This design was run with modified .lib files in place of the original ASAP7 PDK's. Gate delays, capacitances and power were changed (see the excerpt below), so these are not the results of the original ASAP7. The PDK's .lef, .gds and wire RC files are unchanged.

===== config.mk =====
export PLATFORM = asap7
export DESIGN_NAME = mem_test_seq
export DESIGN_NICKNAME = d
export VERILOG_FILES = /design/src/rtl/mem_test_seq.sv
export SDC_FILE = /design/constraint.sdc
export NUM_CORES = 1
export LEC_CHECK = 0
export CAP_MARGIN = 40
export CORE_MARGIN = 1.5
export CORE_UTILIZATION = 35
export CORNER = TC
export DETAILED_ROUTE_END_ITERATION = 6
export DONT_BUFFER_PORTS = 1
export GPL_ROUTABILITY_DRIVEN = 0
export PLACE_DENSITY = 0.55
export REMOVE_ABC_BUFFERS = 1
export SLEW_MARGIN = 20
export SYNTH_ARGS = -nofsm -noshare
export SYNTH_HDL_FRONTEND = slang
export SYNTH_SLANG_ARGS = --single-unit
export TC_NLDM_LIB_FILES = /design/modified/asap7sc7p5t_AO_RVT_TT_nldm_211120.lib /design/modified/asap7sc7p5t_INVBUF_RVT_TT_nldm_220122.lib /design/modified/asap7sc7p5t_OA_RVT_TT_nldm_211120.lib /design/modified/asap7sc7p5t_SIMPLE_RVT_TT_nldm_211120.lib /design/modified/asap7sc7p5t_SEQ_RVT_TT_nldm_220123.lib

===== constraint.sdc =====
# times in ps, capacitances in fF
create_clock -name clk -period 455 [get_ports clk]
set_input_delay 22.75 -clock clk [delete_from_list [all_inputs] [get_ports clk]]
set_output_delay 22.75 -clock clk [all_outputs]
set_load 1 [all_outputs]

===== src/rtl/mem_test_seq.sv =====
// Memory test sequencer: a write pass and then a verifying read pass over every
// address of a single-port synchronous RAM, with mismatch counting and first-fail capture.
module mem_test_seq #(
  parameter int unsigned DATA_WIDTH = 16,
  parameter int unsigned ADDR_WIDTH = 10
) (
  input  logic                  clk,
  input  logic                  reset,
  input  logic                  next,
  input  logic                  run,
  input  logic [1:0]            mode,
  input  logic [DATA_WIDTH-1:0] data_in,
  output logic                  wr_en,
  output logic [ADDR_WIDTH-1:0] addr,
  output logic [DATA_WIDTH-1:0] data_out,
  output logic                  busy,
  output logic                  done,
  output logic                  error,
  output logic [ADDR_WIDTH-1:0] err_addr,
  output logic [15:0]           err_count
);

  localparam int unsigned ERR_W = 16;

  typedef enum logic [2:0] {
    IDLE  = 3'd0,
    WRITE = 3'd1,
    READ  = 3'd2,
    CHECK = 3'd3,
    DONE  = 3'd4
  } state_t;

  state_t                state;
  logic [ADDR_WIDTH-1:0] cnt;
  logic [1:0]            mode_q;
  logic                  next_prev;
  logic                  edge_ok;
  logic                  en;

  logic                  cnt_max;
  logic [ADDR_WIDTH-1:0] cnt_inc;
  logic                  mismatch;

  // Test pattern for address a under pattern select m.
  function automatic logic [DATA_WIDTH-1:0] pattern(input logic [1:0] m,
                                                    input logic [ADDR_WIDTH-1:0] a);
    logic [DATA_WIDTH-1:0] p;
    p = '0;
    case (m)
      2'd0:    p = DATA_WIDTH'(a);
      2'd1:    for (int unsigned i = 0; i < DATA_WIDTH; i++) p[i] = i[0] ^ a[0];
      2'd2:    p = ~DATA_WIDTH'(a);
      default: p = '1;
    endcase
    return p;
  endfunction

  assign cnt_max  = &cnt;
  assign cnt_inc  = cnt + ADDR_WIDTH'(1);
  assign mismatch = (data_in != pattern(mode_q, cnt));

  // Step enable; edge_ok blocks a level held high across reset release from
  // being taken as a press.
  always_ff @(posedge clk) begin
    if (!reset) begin
      next_prev <= 1'b0;
      edge_ok   <= 1'b0;
      en        <= 1'b0;
    end else begin
      next_prev <= next;
      edge_ok   <= edge_ok | ~next;
      en        <= (next & ~next_prev & edge_ok) | run;
    end
  end

  // Sequencer with outputs registered alongside the state transition.
  always_ff @(posedge clk) begin
    if (!reset) begin
      state     <= IDLE;
      cnt       <= '0;
      mode_q    <= 2'd0;
      wr_en     <= 1'b0;
      addr      <= '0;
      data_out  <= '0;
      busy      <= 1'b0;
      done      <= 1'b0;
      error     <= 1'b0;
      err_addr  <= '0;
      err_count <= '0;
    end else begin
      case (state)
        IDLE: begin
          if (en) begin
            mode_q    <= mode;
            error     <= 1'b0;
            err_count <= '0;
            err_addr  <= '0;
            cnt       <= '0;
            state     <= WRITE;
            wr_en     <= 1'b1;
            addr      <= '0;
            data_out  <= pattern(mode, '0);
            busy      <= 1'b1;
            done      <= 1'b0;
          end
        end
        WRITE: begin
          if (en) begin
            if (cnt_max) begin
              cnt      <= '0;
              state    <= READ;
              wr_en    <= 1'b0;
              addr     <= '0;
              data_out <= '0;
            end else begin
              cnt      <= cnt_inc;
              addr     <= cnt_inc;
              data_out <= pattern(mode_q, cnt_inc);
            end
          end
        end
        READ: begin
          if (en) state <= CHECK;
        end
        CHECK: begin
          if (mismatch) begin
            if (err_count != {ERR_W{1'b1}}) err_count <= err_count + ERR_W'(1);
            if (!error) begin
              error    <= 1'b1;
              err_addr <= cnt;
            end
          end
          if (cnt_max) begin
            state <= DONE;
            addr  <= '0;
            busy  <= 1'b0;
            done  <= 1'b1;
          end else begin
            cnt   <= cnt_inc;
            addr  <= cnt_inc;
            state <= READ;
          end
        end
        DONE: begin
          if (en) begin
            state <= IDLE;
            done  <= 1'b0;
          end
        end
        default: begin
          state    <= IDLE;
          wr_en    <= 1'b0;
          addr     <= '0;
          data_out <= '0;
          busy     <= 1'b0;
          done     <= 1'b0;
        end
      endcase
    end
  end

endmodule


===== asap7_excerpts/config.mk =====
# From asap7/config.mk (excerpt)
# The design's config.mk overrides what is set with ?=.
export DONT_USE_CELLS          = *x1p*_ASAP7* *xp*_ASAP7*
export DONT_USE_CELLS          += SDF* ICG*
export IO_PLACER_H             ?= M4
export IO_PLACER_V             ?= M5
export MIN_ROUTING_LAYER       ?= M2
export MIN_CLK_ROUTING_LAYER   ?= M4
export MAX_ROUTING_LAYER       ?= M7

===== asap7_excerpts/tech.lef =====
# From asap7/lef/asap7_tech_1x_201209.lef (excerpt)
LAYER M1
  TYPE ROUTING ;
  DIRECTION VERTICAL ;
  PITCH 0.036 ;
  WIDTH 0.018 ;
END M1
LAYER M2
  TYPE ROUTING ;
  DIRECTION HORIZONTAL ;
  WIDTH 0.018 ;
  PITCH 0.045 0.036 ;
END M2
LAYER M3
  TYPE ROUTING ;
  DIRECTION VERTICAL ;
  PITCH 0.036 ;
  WIDTH 0.018 ;
END M3
LAYER M4
  TYPE ROUTING ;
  DIRECTION HORIZONTAL ;
  PITCH 0.048 ;
  WIDTH 0.024 ;
END M4
LAYER M5
  TYPE ROUTING ;
  DIRECTION VERTICAL ;
  PITCH 0.048 ;
  WIDTH 0.024 ;
END M5
LAYER M6
  TYPE ROUTING ;
  DIRECTION HORIZONTAL ;
  PITCH 0.064 ;
  WIDTH 0.032 ;
END M6
LAYER M7
  TYPE ROUTING ;
  DIRECTION VERTICAL ;
  PITCH 0.064 ;
  WIDTH 0.032 ;
  TYPE ROUTING ;
  DIRECTION VERTICAL ;
END M7
# From asap7/lef/asap7sc7p5t_28_R_1x_220121a.lef (excerpt)
SITE asap7sc7p5t
  CLASS CORE ;
  SIZE 0.054 BY 0.270 ;
END asap7sc7p5t

===== asap7_excerpts/setRC.tcl =====
# From asap7/setRC.tcl (excerpt)
# kohm/um and fF/um, for estimates until the routed wires are extracted.
set_layer_rc -layer M2 -resistance 4.62311E-02 -capacitance 1.84542E-01
set_layer_rc -layer M3 -resistance 3.63251E-02 -capacitance 1.53955E-01
set_layer_rc -layer M4 -resistance 2.03083E-02 -capacitance 1.89434E-01
set_layer_rc -layer M5 -resistance 1.93005E-02 -capacitance 1.71593E-01
set_layer_rc -layer M6 -resistance 1.18619E-02 -capacitance 1.76146E-01
set_layer_rc -layer M7 -resistance 1.25311E-02 -capacitance 1.47030E-01
set_wire_rc -signal -resistance 3.23151E-02 -capacitance 1.73323E-01
set_wire_rc -clock -resistance 5.13971E-02 -capacitance 1.44549E-01

===== asap7_excerpts/modified/cells.lib =====
/* modified .lib (not the original values) */
/* An excerpt, not the whole library; the values are the modified ones that the flow read. It holds,
   for a selection of cell families, the type with the most instances after synthesis (run 1). It
   also covers part of the worst setup path after layout (run 1). Some of that path's arcs have
   their delay table, with only the index points near the path's slews and loads. Of an arc's
   conditions, only those that set its delay on the path are kept. Further tables are examples, with
   their first few index points only. All files have the units and conditions of the first.
   Everything else is left out. */
/* /design/modified/asap7sc7p5t_AO_RVT_TT_nldm_211120.lib (modified) */
library (asap7sc7p5t_AO_RVT_TT_nldm_211120) {
  delay_model : table_lookup;
  capacitive_load_unit (1,ff);
  leakage_power_unit : "1pW";
  time_unit : "1ps";
  voltage_unit : "1V";
  nom_voltage : 0.7;
  lu_table_template (delay_template_7x7_x1) {
    variable_1 : input_net_transition;
    variable_2 : total_output_net_capacitance;
  }
  power_lut_template (power_template_7x7_x1) {
    variable_1 : input_transition_time;
    variable_2 : total_output_net_capacitance;
  }
  cell (AO21x1_ASAP7_75t_R) {
    area : 0.08748;
    leakage_power () {
      value : 145.6;
    }
    pin (Y) {
      direction : output;
      function : "(A1 * A2) + (B)";
      internal_power () {
        related_pin : "B";
        when : "(!A1 * !A2)";
        rise_power (power_template_7x7_x1) {
          index_1 ("5, 10");
          index_2 ("0.72, 1.44");
          values ( \
            "0.0798469, 0.0830495", \
            "0.0765605, 0.0795822" \
          );
        }
      }
    }
    pin (A1) {
      direction : input;
      capacitance : 0.411459;
    }
    pin (A2) {
      direction : input;
      capacitance : 0.421815;
    }
    pin (B) {
      direction : input;
      capacitance : 0.422345;
    }
  }
  cell (AO21x2_ASAP7_75t_R) {
    area : 0.10206;
    pin (Y) {
      direction : output;
      function : "(A1 * A2) + (B)";
      timing () {
        related_pin : "A1";
        timing_sense : positive_unate;
        timing_type : combinational;
        cell_rise (delay_template_7x7_x1) {
          index_1 ("10, 20, 40");
          index_2 ("5.76, 11.52, 23.04");
          values ( \
            "30.8095, 42.3316, 64.8268", \
            "32.9681, 44.4718, 66.9617", \
            "36.8624, 48.3999, 70.8263" \
          );
        }
      }
    }
    pin (A1) {
      direction : input;
      capacitance : 0.411691;
    }
    pin (A2) {
      direction : input;
      capacitance : 0.423132;
    }
    pin (B) {
      direction : input;
      capacitance : 0.42361;
    }
  }
}
/* /design/modified/asap7sc7p5t_INVBUF_RVT_TT_nldm_220122.lib (modified) */
library (asap7sc7p5t_INVBUF_RVT_TT_nldm_211120) {
  lu_table_template (delay_template_7x7_x1) {
    variable_1 : input_net_transition;
    variable_2 : total_output_net_capacitance;
  }
  power_lut_template (power_template_7x7_x1) {
    variable_1 : input_transition_time;
    variable_2 : total_output_net_capacitance;
  }
  cell (BUFx2_ASAP7_75t_R) {
    area : 0.0729;
    leakage_power () {
      value : 120.055;
    }
    pin (Y) {
      direction : output;
      function : "A";
      timing () {
        related_pin : "A";
        timing_sense : positive_unate;
        timing_type : combinational;
        cell_rise (delay_template_7x7_x1) {
          index_1 ("5, 10");
          index_2 ("1.44, 2.88, 5.76");
          values ( \
            "19.3672, 23.159, 29.9919", \
            "21.4002, 25.1123, 32.0704" \
          );
        }
      }
    }
    pin (A) {
      direction : input;
      capacitance : 0.443452;
    }
  }
  cell (INVx1_ASAP7_75t_R) {
    area : 0.04374;
    leakage_power () {
      value : 78.273;
    }
    pin (Y) {
      direction : output;
      function : "!A";
      internal_power () {
        related_pin : "A";
        rise_power (power_template_7x7_x1) {
          index_1 ("5, 10");
          index_2 ("0.72, 1.44");
          values ( \
            "0.128871, 0.132242", \
            "0.123211, 0.126392" \
          );
        }
      }
    }
    pin (A) {
      direction : input;
      capacitance : 0.564134;
    }
  }
  cell (INVx3_ASAP7_75t_R) {
    area : 0.0729;
    pin (Y) {
      direction : output;
      function : "!A";
      timing () {
        related_pin : "A";
        timing_sense : negative_unate;
        timing_type : combinational;
        cell_rise (delay_template_7x7_x1) {
          index_1 ("20, 40, 80");
          index_2 ("2.88, 5.76");
          values ( \
            "13.6223, 18.4582", \
            "18.4491, 25.0608", \
            "24.9445, 34.0307" \
          );
        }
      }
    }
    pin (A) {
      direction : input;
      capacitance : 1.60784;
    }
  }
}
/* /design/modified/asap7sc7p5t_OA_RVT_TT_nldm_211120.lib (modified) */
library (asap7sc7p5t_OA_RVT_TT_nldm_211120) {
  lu_table_template (delay_template_7x7_x1) {
    variable_1 : input_net_transition;
    variable_2 : total_output_net_capacitance;
  }
  cell (OA21x2_ASAP7_75t_R) {
    area : 0.10206;
    leakage_power () {
      value : 179.6;
    }
    pin (Y) {
      direction : output;
      function : "(A1 * B) + (A2 * B)";
      timing () {
        related_pin : "A1";
        timing_sense : positive_unate;
        timing_type : combinational;
        cell_rise (delay_template_7x7_x1) {
          index_1 ("40, 80");
          index_2 ("1.44, 2.88, 5.76");
          values ( \
            "35.5054, 39.6839, 46.8814", \
            "44.1737, 48.4646, 55.737" \
          );
        }
      }
      timing () {
        related_pin : "B";
        timing_sense : positive_unate;
        timing_type : combinational;
        when : "(A1 * !A2)";
        cell_rise (delay_template_7x7_x1) {
          index_1 ("10, 20");
          index_2 ("1.44, 2.88, 5.76");
          values ( \
            "25.9263, 30.0801, 37.3042", \
            "28.5126, 32.6598, 39.8708" \
          );
        }
      }
    }
    pin (A1) {
      direction : input;
      capacitance : 0.54359;
    }
    pin (A2) {
      direction : input;
      capacitance : 0.573193;
    }
    pin (B) {
      direction : input;
      capacitance : 0.561201;
    }
  }
}
/* /design/modified/asap7sc7p5t_SIMPLE_RVT_TT_nldm_211120.lib (modified) */
library (asap7sc7p5t_SIMPLE_RVT_TT_nldm_211120) {
  lu_table_template (delay_template_7x7_x1) {
    variable_1 : input_net_transition;
    variable_2 : total_output_net_capacitance;
  }
  cell (AND2x2_ASAP7_75t_R) {
    area : 0.08748;
    leakage_power () {
      value : 209.7;
    }
    pin (Y) {
      direction : output;
      function : "(A * B)";
      timing () {
        related_pin : "B";
        timing_sense : positive_unate;
        timing_type : combinational;
        cell_rise (delay_template_7x7_x1) {
          index_1 ("20, 40");
          index_2 ("1.44, 2.88");
          values ( \
            "25.7764, 29.6057", \
            "31.2286, 35.1515" \
          );
        }
      }
    }
    pin (A) {
      direction : input;
      capacitance : 0.381828;
    }
    pin (B) {
      direction : input;
      capacitance : 0.415794;
    }
  }
  cell (AND5x1_ASAP7_75t_R) {
    area : 0.11664;
    pin (Y) {
      direction : output;
      function : "(A * B * C * D * E)";
      timing () {
        related_pin : "C";
        timing_sense : positive_unate;
        timing_type : combinational;
        cell_rise (delay_template_7x7_x1) {
          index_1 ("10, 20");
          index_2 ("5.76, 11.52");
          values ( \
            "64.3605, 89.5482", \
            "66.4376, 91.6207" \
          );
        }
      }
    }
    pin (A) {
      direction : input;
      capacitance : 0.407209;
    }
    pin (B) {
      direction : input;
      capacitance : 0.369453;
    }
    pin (C) {
      direction : input;
      capacitance : 0.36872;
    }
    pin (D) {
      direction : input;
      capacitance : 0.369857;
    }
    pin (E) {
      direction : input;
      capacitance : 0.398969;
    }
  }
  cell (NAND2x1_ASAP7_75t_R) {
    area : 0.08748;
    leakage_power () {
      value : 71.1637;
    }
    pin (Y) {
      direction : output;
      function : "(!A) + (!B)";
      timing () {
        related_pin : "A";
        timing_sense : negative_unate;
        timing_type : combinational;
        cell_rise (delay_template_7x7_x1) {
          index_1 ("5, 10");
          index_2 ("0.72, 1.44, 2.88");
          values ( \
            "6.74512, 8.67185, 12.4298", \
            "7.86013, 9.8501, 13.5955" \
          );
        }
      }
    }
    pin (A) {
      direction : input;
      capacitance : 0.683226;
    }
    pin (B) {
      direction : input;
      capacitance : 0.683328;
    }
  }
  cell (NOR2x1_ASAP7_75t_R) {
    area : 0.08748;
    leakage_power () {
      value : 96.0135;
    }
    pin (Y) {
      direction : output;
      function : "(!A * !B)";
      timing () {
        related_pin : "A";
        timing_sense : negative_unate;
        timing_type : combinational;
        cell_rise (delay_template_7x7_x1) {
          index_1 ("5, 10");
          index_2 ("0.72, 1.44, 2.88");
          values ( \
            "6.7422, 8.78036, 12.7955", \
            "7.83449, 9.88874, 13.9248" \
          );
        }
      }
    }
    pin (A) {
      direction : input;
      capacitance : 1.00136;
    }
    pin (B) {
      direction : input;
      capacitance : 1.01718;
    }
  }
  cell (OR3x1_ASAP7_75t_R) {
    area : 0.08748;
    leakage_power () {
      value : 71.1263;
    }
    pin (Y) {
      direction : output;
      function : "(A) + (B) + (C)";
      timing () {
        related_pin : "A";
        timing_sense : positive_unate;
        timing_type : combinational;
        cell_rise (delay_template_7x7_x1) {
          index_1 ("5, 10, 20");
          index_2 ("0.72, 1.44, 2.88");
          values ( \
            "10.5107, 12.9284, 17.5228", \
            "11.8345, 14.2476, 18.8492", \
            "14.1058, 16.5247, 21.1314" \
          );
        }
      }
    }
    pin (A) {
      direction : input;
      capacitance : 0.556018;
    }
    pin (B) {
      direction : input;
      capacitance : 0.519878;
    }
    pin (C) {
      direction : input;
      capacitance : 0.520147;
    }
  }
  cell (XNOR2x2_ASAP7_75t_R) {
    area : 0.16038;
    leakage_power () {
      value : 189.23;
    }
    pin (Y) {
      direction : output;
      function : "(A * B) + (!A * !B)";
      timing () {
        related_pin : "A";
        timing_sense : positive_unate;
        timing_type : combinational;
        when : "B";
        cell_rise (delay_template_7x7_x1) {
          index_1 ("5, 10, 20");
          index_2 ("1.44, 2.88");
          values ( \
            "14.7471, 17.2359", \
            "15.5247, 18.0131", \
            "17.0386, 19.5188" \
          );
        }
      }
    }
    pin (A) {
      direction : input;
      capacitance : 0.855936;
    }
    pin (B) {
      direction : input;
      capacitance : 0.827506;
    }
  }
}
/* /design/modified/asap7sc7p5t_SEQ_RVT_TT_nldm_220123.lib (modified) */
library (asap7sc7p5t_SEQ_RVT_TT_nldm_220123) {
  lu_table_template (delay_template_7x7) {
    variable_1 : input_net_transition;
    variable_2 : total_output_net_capacitance;
  }
  power_lut_template (passive_power_template_7x1) {
    variable_1 : input_transition_time;
  }
  cell (DFFHQNx1_ASAP7_75t_R) {
    area : 0.2916;
    leakage_power () {
      value : 234.332;
    }
    pin (QN) {
      direction : output;
      function : "IQN";
      timing () {
        related_pin : "CLK";
        timing_sense : non_unate;
        timing_type : rising_edge;
        cell_fall (delay_template_7x7) {
          index_1 ("20, 40, 80");
          index_2 ("5.76, 11.52");
          values ( \
            "67.218, 85.3757", \
            "72.1723, 90.3434", \
            "78.9912, 97.1546" \
          );
        }
      }
    }
    pin (CLK) {
      direction : input;
      capacitance : 0.375041;
      internal_power () {
        when : "(!D * !QN)";
        fall_power (passive_power_template_7x1) {
          index_1 ("5, 10, 20");
          values ( \
            "0.52793, 0.524773, 0.519346" \
          );
        }
      }
    }
    pin (D) {
      direction : input;
      capacitance : 0.441469;
    }
    ff (IQN,IQNN) {
      clocked_on : "CLK";
      next_state : "!D";
    }
  }
}

# results with the modified .lib
* Use of the excerpt's cells after synthesis (run 1)
Instances and area:
- INVx1 | count 81, area 3.543 um^2
- DFFHQNx1 | count 70, area 20.412 um^2
- AO21x1 | count 47, area 4.112 um^2
- BUFx2 | count 38, area 2.770 um^2
- OA21x2 | count 34, area 3.470 um^2
- AND2x2 | count 33, area 2.887 um^2
- NOR2x1 | count 18, area 1.575 um^2
- OR3x1 | count 17, area 1.487 um^2
- NAND2x1 | count 12, area 1.050 um^2
- XNOR2x2 | count 7, area 1.123 um^2
- AND5x1 | count 7, area 0.816 um^2
- AO21x2 | count 1, area 0.102 um^2
- INVx3 | count 1, area 0.073 um^2
- other types (24) | count 181, area 21.287 um^2
- total | count 547, area 64.706 um^2

* Worst setup path after layout (run 1), arc by arc
Loads are pin plus wire capacitance. Wire resistance can move a delay away from a plain table lookup.
Launch: path kind flip-flop to flip-flop, launch clock arrival 68.9 ps
Arcs:
- DFFHQNx1 | timing arc CLK to QN, edge in and out rise to fall, wire delay to the input 0.0 ps, slew at the input 23.5 ps, fanout 13, load capacitance 10.00 fF, arc delay 81.0 ps, output arrival 149.9 ps
- INVx3 | timing arc A to Y, edge in and out fall to rise, wire delay to the input 0.8 ps, slew at the input 74.7 ps, fanout 8, load capacitance 4.95 fF, arc delay 29.9 ps, output arrival 180.7 ps
- AND2x2 | timing arc B to Y, edge in and out rise to rise, wire delay to the input 0.5 ps, slew at the input 37.2 ps, fanout 3, load capacitance 2.49 fF, arc delay 33.2 ps, output arrival 214.4 ps
- AO221x1 | timing arc A2 to Y, edge in and out rise to rise, wire delay to the input 0.1 ps, slew at the input 18.8 ps, fanout 1, load capacitance 0.49 fF, arc delay 27.5 ps, output arrival 242.0 ps
- AND5x1 | timing arc E to Y, edge in and out rise to rise, wire delay to the input 0.0 ps, slew at the input 11.3 ps, fanout 1, load capacitance 0.48 fF, arc delay 43.1 ps, output arrival 285.1 ps
- AND5x1 | timing arc C to Y, edge in and out rise to rise, wire delay to the input 0.0 ps, slew at the input 15.6 ps, fanout 2, load capacitance 2.01 fF, arc delay 49.0 ps, output arrival 334.1 ps
- AO21x2 | timing arc A1 to Y, edge in and out rise to rise, wire delay to the input 0.4 ps, slew at the input 29.2 ps, fanout 16, load capacitance 10.54 fF, arc delay 43.0 ps, output arrival 377.5 ps
- OA21x2 | timing arc A1 to Y, edge in and out rise to rise, wire delay to the input 2.0 ps, slew at the input 53.6 ps, fanout 1, load capacitance 0.68 fF, arc delay 36.2 ps, output arrival 415.7 ps
- OA21x2 | timing arc B to Y, edge in and out rise to rise, wire delay to the input 0.1 ps, slew at the input 15.0 ps, fanout 1, load capacitance 0.52 fF, arc delay 24.6 ps, output arrival 440.4 ps
At the end point: arrival 440.4 ps, data required time 515.7 ps, path slack 75.3 ps

# results with the modified .lib
==> results of run 1 <==
## logic make-up (layout without fill, tap and decap cells)
family / count (synthesis) / count (layout) / synth area share
AO/OA/AOI/OAI: 172 / 172 / 0.303
AND/OR/NAND/NOR: 155 / 155 / 0.222
buffers and inverters: 136 / 117 / 0.125
flip-flops: 70 / 70 / 0.315
XOR/XNOR: 14 / 14 / 0.0347
## routing by layer
layer / share of wire / up-vias
M1: - / 1843
M6: 0 / 0
M7: 0 / -
M3: 0.44 / 283
M4: 0.098 / 52
M2: 0.42 / 2618
M5: 0.041 / 0
## cells in the final DEF, fill, tap and decap left out, types with 11 or more instances in the layout
cell type	instances
OR3x1	17
OAI21x1	12
AND4x1	14
INVx1	81
AND3x1	30
AND2x2	33
OA211x2	20
DFFHQNx1	70
NAND2x1	12
OR2x2	11
OA21x2	34
OAI22x1	11
NOR2x1	18
BUFx2	15
AO21x1	47
## metrics by stage
step / power (mW) / hold WS, ps
detailed placement: 0.238 / 21.0
global placement: 0.238 / 20.8
global route: 0.347 / 0.0333
CTS: 0.337 / 0.0788
floorplan: 0.230 / 20.3
finish: 0.335 / -0.949
## final timing paths
kind	from	end	slack, ps	cells past startpoint
worst max-delay path	cnt[0]	err_count[3]	75	8
worst max register to register	cnt[0]	err_count[3]	75	8
worst min register to register	err_addr[3]	err_addr[3]	48	1
worst min-delay path	reset	addr[4]	-0.9	2
## sequential cells by signal (all words and copies together), names as in the netlist
register	count
edge_ok	1
cnt	10
next_prev	1
err_addr	10
state	3
addr	10
error	1
wr_en	1
err_count	16
done	1
data_out	12
mode_q	2
en	1
busy	1
## power by group through the flow
| stage | Sequential [mW] | Clock (mW) | Combinational [mW] |
|---|---|---|---|
| finish | 0.174 | 0.0997 | 0.0614 |
| global route | 0.174 | 0.107 | 0.0653 |
| CTS | 0.174 | 0.101 | 0.0616 |
| detailed placement | 0.181 | 0 | 0.0575 |
| global placement | 0.181 | 0 | 0.0573 |
| floorplan | 0.183 | 0 | 0.0467 |
## worst max-delay path, delay by kind of cell (launching register included)
family / cells / cell delay [ps]
and+or+nand+nor: 3 / 125
buffers and inverters: 1 / 30
DFF: 1 / 81
AOI/OAI and AO/OA: 4 / 131
## layout make-up
cell class | count | share of cell area
repair buffers | 18 | 0.0218
well taps | 98 | 0.0433
clock inverters | 5 | 0.00596
flip-flops and latches | 70 | 0.309
multi-input cells | 341 | 0.548
clock buffers | 11 | 0.0161
inverters | 83 | 0.0556
==> out/metrics.yaml, run 1 <==
max_slew.worst_pin.slew_ps: 207
setup.worst_path.class: "register to register"
overflow: 0
yosys.cell_types.count: 37
crit_fanout: 16
p_seq_frac: 0.519
cts_tree: "done"
clk_latency_ps: 70
ys_seq_elements: 70
cts_buffers: 9
irDropWorstVdd_mv: 1.15
worst-endpoint-required_ps: 516
drt_iter0_markers: 113
synth_top_area_share: 0.315
synth_most_common_cell: "INVx1"
area_growth_pct: 2.10
m4WireLength_microns: 153
synth_area_sq_um: 64.7
yosysTopAreaCell: "DFFHQNx1"
path_clk_slew_ps: 25
ctsHoldBuffers: 12
internal_power_mw: 0.240
rows: 49
slew-limit-headroom: 0.352
path_cells: "INVx3, AND2x2, AO221x1, AND5x1, AND5x1, AO21x2, OA21x2, OA21x2"
grt_pass1_vias: 4319
rsz0062_at_grt: "no"
cpPeakStageDelay_ps: 81
cts_resized: 0
hold_class: "input port to register"
postRouteWirelength_mm: 1.56
dpl.cell_count: 597
clockBufferDepth: 2
slew_violations: 0
synth_common_cells: "INVx1 (81), DFFHQNx1 (70), AO21x1 (47)"
grtUsageTotal: 0.0673
ys_top_cells_by_area: "DFFHQNx1 (32%), AO21x1 (6.4%), INVx1 (5.5%)"
hold_violations: 3
final_antenna_net_count: 0
seq_area_sq_um: 20.4
grt_use_m3: 0.120
post-route-period-util: 0.834
async_flop_share: 0
initial_core_util: 0.361
setup_viol: 0
dp_hpwl_mm: 1.13
io_buffers: 0
die_w_microns: 16.6
min_period_ps: 380
placed_area_sq_um: 63.7
io_pins: 78
slowest_stage: "DFFHQNx1"
synth_ff_type: "DFFHQNx1"
layout.nets: 545
skew_ps: 4.37
grt_pass1_wl_mm: 2.37
pre_cts_ws_ps: 76.2
fmax_mhz: 2630
use_m2: 0.159
busiest_layer: "M2"
cts_setup_buffers: 0
startpoint_type: "register"
fillers: 881
diodes: 0
power.density_nw_per_um2: 5070
syn_area_per_cell_sq_um: 0.118
pwr-share-comb: 0.183
worst_hold_slack_ps: -0.949
setup_ws_ps: 75.3
p_switching_mw: 0.0950
postLayoutCoreUtil: 0.368
outcome: "finished with violations"
core_sq_um: 179
critPathCaptureType: "register"
die_area_sq_um: 275
switching_share: 0.284
p_leak_nw: 64.5
yosysWarnings: 1
multi_input_area_sq_um: 36.2
wl_per_cell_microns: 2.48
drtPass1Iterations: 4
grt_use_m4: 0.0268
clockPowerShare: 0.298
vias_per_cell: 7.66
fin_setup_tns_ps: 0
ys_seq_area_frac: 0.315
root_buffer: "BUFx4"
drc: 0
final_area_sq_um: 66.1
htreeDepth: 3
drive_above_1_share: 0.290
die_h_microns: 16.6
wl_m3_microns: 686
grt_max_degree: 57
drv_cap: 0
cts_num_sinks: 70
violations: "hold timing"
wl_m2_microns: 652
vias: 4796
cp.arrival_ps: 440
layout.cells.non_filler: 626
synthCells: 547
Note: power is estimated with default switching activity, not from simulation.
==> run 2, diff against run 1 <==
Clock period 455 ps to 380 ps, I/O delays scaled along.
# results with the modified .lib
==> run 2 against run 1 <==
  * The run now ends clean
  * Die area unchanged
  * Sequential share of layout area decreased by 1.1 points
  * Routed wire length increased by 2.1%
  * Sequential power increased by 20%
  * Register-to-register slack got worse by 63 ps
  * Worst hold slack improved by 7.0 ps
  * Critical endpoint is now err_count[1]
  * Largest power group unchanged
==> out/metrics.yaml, run 2 (synthesis results as in run 1) <==
cts_num_sinks: 70
layout.nets: 567
drv_cap: 0
final_cell_mix: "INVx1 (81), DFFHQNx1 (70), AO21x1 (47)"
largest_reg_flops: 16
setup.worst_path.class: "register to register"
die_h_microns: 16.6
power.density_nw_per_um2: 6130
area_growth_pct: 5.77
max_slew.worst_pin.slew_ps: 214
pre_cts_ws_ps: 7.24
cts_buffers: 9
post-route-period-util: 0.969
min_period_ps: 368
clockBufferDepth: 2
vias_per_cell: 7.49
io_pins: 78
root_buffer: "BUFx4"
setup_ws_ps: 11.9
drt_iter0_markers: 145
final_area_sq_um: 68.4
fin_setup_tns_ps: 0
dp_hpwl_mm: 1.14
critPathCaptureType: "register"
clk_latency_ps: 70
worst-endpoint-required_ps: 438
skew_ps: 4.15
drtPass1Iterations: 3
path_cells: "BUFx6f, AND2x2, OA21x2, OAI21x1, AND5x1, AND5x2, AO21x2, AO32x1, AO32x1"
hold_violations: 0
fillers: 894
diodes: 0
crit_fanout: 22
irDropWorstVdd_mv: 1.93
initial_core_util: 0.361
grt_max_degree: 57
placed_area_sq_um: 64.9
slowest_stage: "DFFHQNx1"
postRouteWirelength_mm: 1.59
final_antenna_net_count: 0
die_area_sq_um: 275
p_switching_mw: 0.112
cp_common_cell: "AO32x1"
cts_tree: "done"
drc: 0
startpoint_type: "register"
setup_viol: 0
worst-r2r-setup-slack_ps: 12
internal_power_mw: 0.308
slew-limit-headroom: 0.331
core_sq_um: 179
hold_class: "input port to register"
cp.arrival_ps: 427
switching_share: 0.267
rows: 49
io_buffers: 0
top_register: "err_count"
slew_violations: 0
path_clk_slew_ps: 24
rsz0062_at_grt: "no"
wl_per_cell_microns: 2.45
die_w_microns: 16.6
pwr-share-comb: 0.185
outcome: "complete, no violations"
postLayoutCoreUtil: 0.382
htreeDepth: 3
final_common_cell: "INVx1"
top_regs: "err_count x16, data_out x12"
p_seq_frac: 0.496
p_leak_nw: 68.0
overflow: 0
fmax_mhz: 2720
clockPowerShare: 0.319
grtUsageTotal: 0.0674
grt_pass1_vias: 4340
grt_pass1_wl_mm: 2.37
vias: 4843
cpPeakStageDelay_ps: 57
drive_above_1_share: 0.319
[run 2: cell count changes in the layout (fill, tap and decap cells not counted), moves of 2 or more]
cell / before / now
BUFx3: 4 / 20
BUFx2: 15 / 18
BUFx6f: 1 / 3
INVx2: 1 / 3
INVx3: 4 / 2
INVx4: 2 / 0
[run 2: timing repair]
action                                  4_1_cts  5_1_grt
gates resized for setup                       0        1
hold buffers                                 15        2
setup buffers                                 0        4
hold endpoints to repair                     55        4
endpoints found under the setup margin        0        4
[run 2: metrics by stage]
step | hold slack (ps) | cells | power, mW
floorplan | 16.5 | 494 | 0.275
global placement | 17.0 | 611 | 0.287
detailed placement | 17.3 | 611 | 0.287
CTS | 0.358 | 641 | 0.420
global route | 2.26 | 647 | 0.435
finish | 6.09 | 647 | 0.420
[run 2: layer usage]
metal | wire length [microns] | track usage
M7 | 0 | 0
M6 | 0 | 0
M5 | 57 | 0.0223
M4 | 143 | 0.0298
M3 | 705 | 0.121
M2 | 682 | 0.157
[run 2: area by class of cell]
| class | instances | area (sq um) | area share |
|---|---|---|---|
| flip-flops and latches | 70 | 20.4 | 0.298 |
| clock buffers | 12 | 1.49 | 0.0217 |
| repair buffers | 40 | 3.43 | 0.0501 |
| multi-input cells | 341 | 36.4 | 0.532 |
| inverters | 83 | 3.67 | 0.0537 |
| well taps | 98 | 2.86 | 0.0418 |
| clock inverters | 3 | 0.190 | 0.00277 |
[run 2: path summary, 6_finish.rpt]
kind | end | start | cells after the start
setup / recovery | err_count[1] | mode_q[0] | 9
hold / removal | data_out[13] | mode[0] | 3
setup reg to reg | err_count[1] | mode_q[0] | 9
hold reg to reg | err_addr[1] | err_addr[1] | 1
[run 2: power by group through the flow]
stage	registers [mW]	clock network (mW)	logic (mW)
2_1_floorplan	0.219	0	0.0559
3_3_place_gp	0.217	0	0.0704
3_5_place_dp	0.217	0	0.0706
4_1_cts	0.208	0.136	0.0763
5_1_grt	0.208	0.144	0.0825
6_report	0.208	0.134	0.0777
[run 2: worst max-delay path: cells and delay by family, from the launching register on]
| family | cells | cell delay, ps |
|---|---|---|
| compound gates | 5 | 141 |
| simple gates | 3 | 119 |
| flops | 1 | 57 |
| buf+inv | 1 | 35 |
==> run 3, diff against run 2 <==
==> constraint.sdc (replaced) <==
# times in ps, capacitances in fF
create_clock -name clk -period 380 [get_ports clk]
set_input_delay 76 -clock clk [delete_from_list [all_inputs] [get_ports clk]]
set_output_delay 76 -clock clk [all_outputs]
set_load 1 [all_outputs]
# results with the modified .lib
==> run 3 against run 2 <==
  * Die area unchanged
  * Global-route usage decreased by 0.15 points
  * Highest routed layer unchanged
  * Routed wire length decreased by 2.3%
  * Cell count decreased by 2.8%
  * Clock power about the same
  * Sequential cell count unchanged
  * Final area decreased by 2.2%
  * Critical endpoint is now err_count[0]
  * Power decreased by 1.4%
==> out/metrics.yaml, run 3 (synthesis results as in run 1) <==
outcome: "complete, no violations"
drive_above_1_share: 0.294
cts_tree: "done"
setup_viol: 0
cp.arrival_ps: 438
clockBufferDepth: 2
power.density_nw_per_um2: 6180
drtPass1Iterations: 4
p_switching_mw: 0.108
internal_power_mw: 0.305
crit_fanout: 22
drv_cap: 0
post-route-period-util: 0.977
rr_startpoint: "mode_q[0]"
io_buffers: 0
slew-limit-headroom: 0.599
drc: 0
wl_m2_microns: 656
startpoint_type: "register"
reg2regPathDepth: 9
wl_m3_microns: 689
diodes: 0
postRouteWirelength_mm: 1.55
fmax_mhz: 2690
largest_reg_flops: 16
hold_class: "input port to register"
die_area_sq_um: 275
path_cells: "BUFx6f, AND2x2, OA21x2, OAI21x1, AND5x1, AND5x1, AOI21x1, AND2x2, OA211x2"
grt_pass1_wl_mm: 2.32
vias: 4814
setup.worst_path.class: "register to register"
cp_top_family: "simple AND/OR/NAND/NOR gates"
cts_buffers: 9
p_seq_frac: 0.503
layout.nets: 549
clockPowerShare: 0.324
total_power_mw: 0.414
die_w_microns: 16.6
irDropWorstVdd_mv: 1.93
critPathLaunch: "mode_q[0]"
vias_per_cell: 7.65
final_common_cell: "INVx1"
top_register: "err_count"
placed_area_sq_um: 64.9
setup_ws_ps: 8.90
area_growth_pct: 3.43
top_regs: "err_count x16, data_out x12"
pre_cts_ws_ps: 7.24
final_antenna_net_count: 0
postLayoutCoreUtil: 0.373
cpPeakStageDelay_ps: 58
root_buffer: "BUFx4"
endpoint: "err_count[0]"
io_pins: 78
clk_latency_ps: 70
overflow: 0
wl_per_cell_microns: 2.47
timing.rr.end: "err_count[0]"
worst-endpoint-required_ps: 447
p_leak_nw: 66.6
path_clk_slew_ps: 24
dp_hpwl_mm: 1.14
max_slew.worst_pin.slew_ps: 128
rows: 49
skew_ps: 4.26
rsz0062_at_grt: "no"
grt_pass1_vias: 4249
final_area_sq_um: 66.9
grt_max_degree: 65
m4WireLength_microns: 149
drt_iter0_markers: 120
worst-r2r-setup-slack_ps: 9
switching_share: 0.262
highest_layer: "M5"
final_cell_mix: "INVx1 (81), DFFHQNx1 (70), AO21x1 (47)"
pwr-share-comb: 0.173
worst-path-stages: 9
die_h_microns: 16.6
slowest_stage: "DFFHQNx1"
critPathCaptureType: "register"
grtUsageTotal: 0.0659
initial_core_util: 0.361
htreeDepth: 3
min_period_ps: 371
slew_violations: 0
crit_buf_inv: 1
core_sq_um: 179
fin_setup_tns_ps: 0
hold_violations: 0
cts_num_sinks: 70
-- run 3: cell types whose count changed in the layout (fill, tap and decap cells not counted), sizes merged --
cell / delta
BUF: -18
-- run 3: layer usage --
metal  up-vias  global-route usage
M5           0              0.0223
M7           -                   0
M3         259               0.118
M4          54              0.0307
M6           0                   0
M1        1850                   -
M2        2651               0.152
-- run 3: worst min-delay path by stage --
stage	slack, ps	depth (start not counted)	startpoint	to
3_5_place_dp	46	1	edge_ok	edge_ok
5_1_grt	4	1	next	next_prev
6_report	10	1	next	next_prev
3_3_place_gp	45	1	edge_ok	edge_ok
2_1_floorplan	44	1	edge_ok	edge_ok
4_1_cts	7	1	next	next_prev
-- run 3: repair_timing --
action                                 in CTS  in global routing
endpoints found under the hold margin       1                  0
setup buffers                               0                  2
hold buffers                                1                  0
setup endpoints to repair                   0                  2
resized for setup                           0                  1
-- run 3: final cells by class --
type	instances	area [sq um]
Clock buffer	12	1.49
Clock inverter	3	0.190
Fill cell	890	112
Multi-Input combinational cell	341	36.2
Timing Repair Buffer	22	2.08
Sequential cell	70	20.4
Tap cell	98	2.86
Inverter	83	3.67
-- run 3: power by group through the flow --
| stage | registers [mW] | clock network [mW] | logic [mW] |
|---|---|---|---|
| 6_report | 0.208 | 0.134 | 0.0715 |
| 3_3_place_gp | 0.217 | 0 | 0.0704 |
| 2_1_floorplan | 0.219 | 0 | 0.0559 |
| 3_5_place_dp | 0.217 | 0 | 0.0706 |
| 4_1_cts | 0.208 | 0.136 | 0.0710 |
| 5_1_grt | 0.208 | 0.144 | 0.0758 |
-- run 3: per-stage QoR --
| step | hold slack (ps) | cells |
|---|---|---|
| final | 10.4 | 629 |
| after floorplan | 43.8 | 494 |
| after global placement | 44.7 | 611 |
| after global routing | 3.67 | 629 |
| after CTS | 7.01 | 627 |
| after detailed placement | 46.2 | 611 |
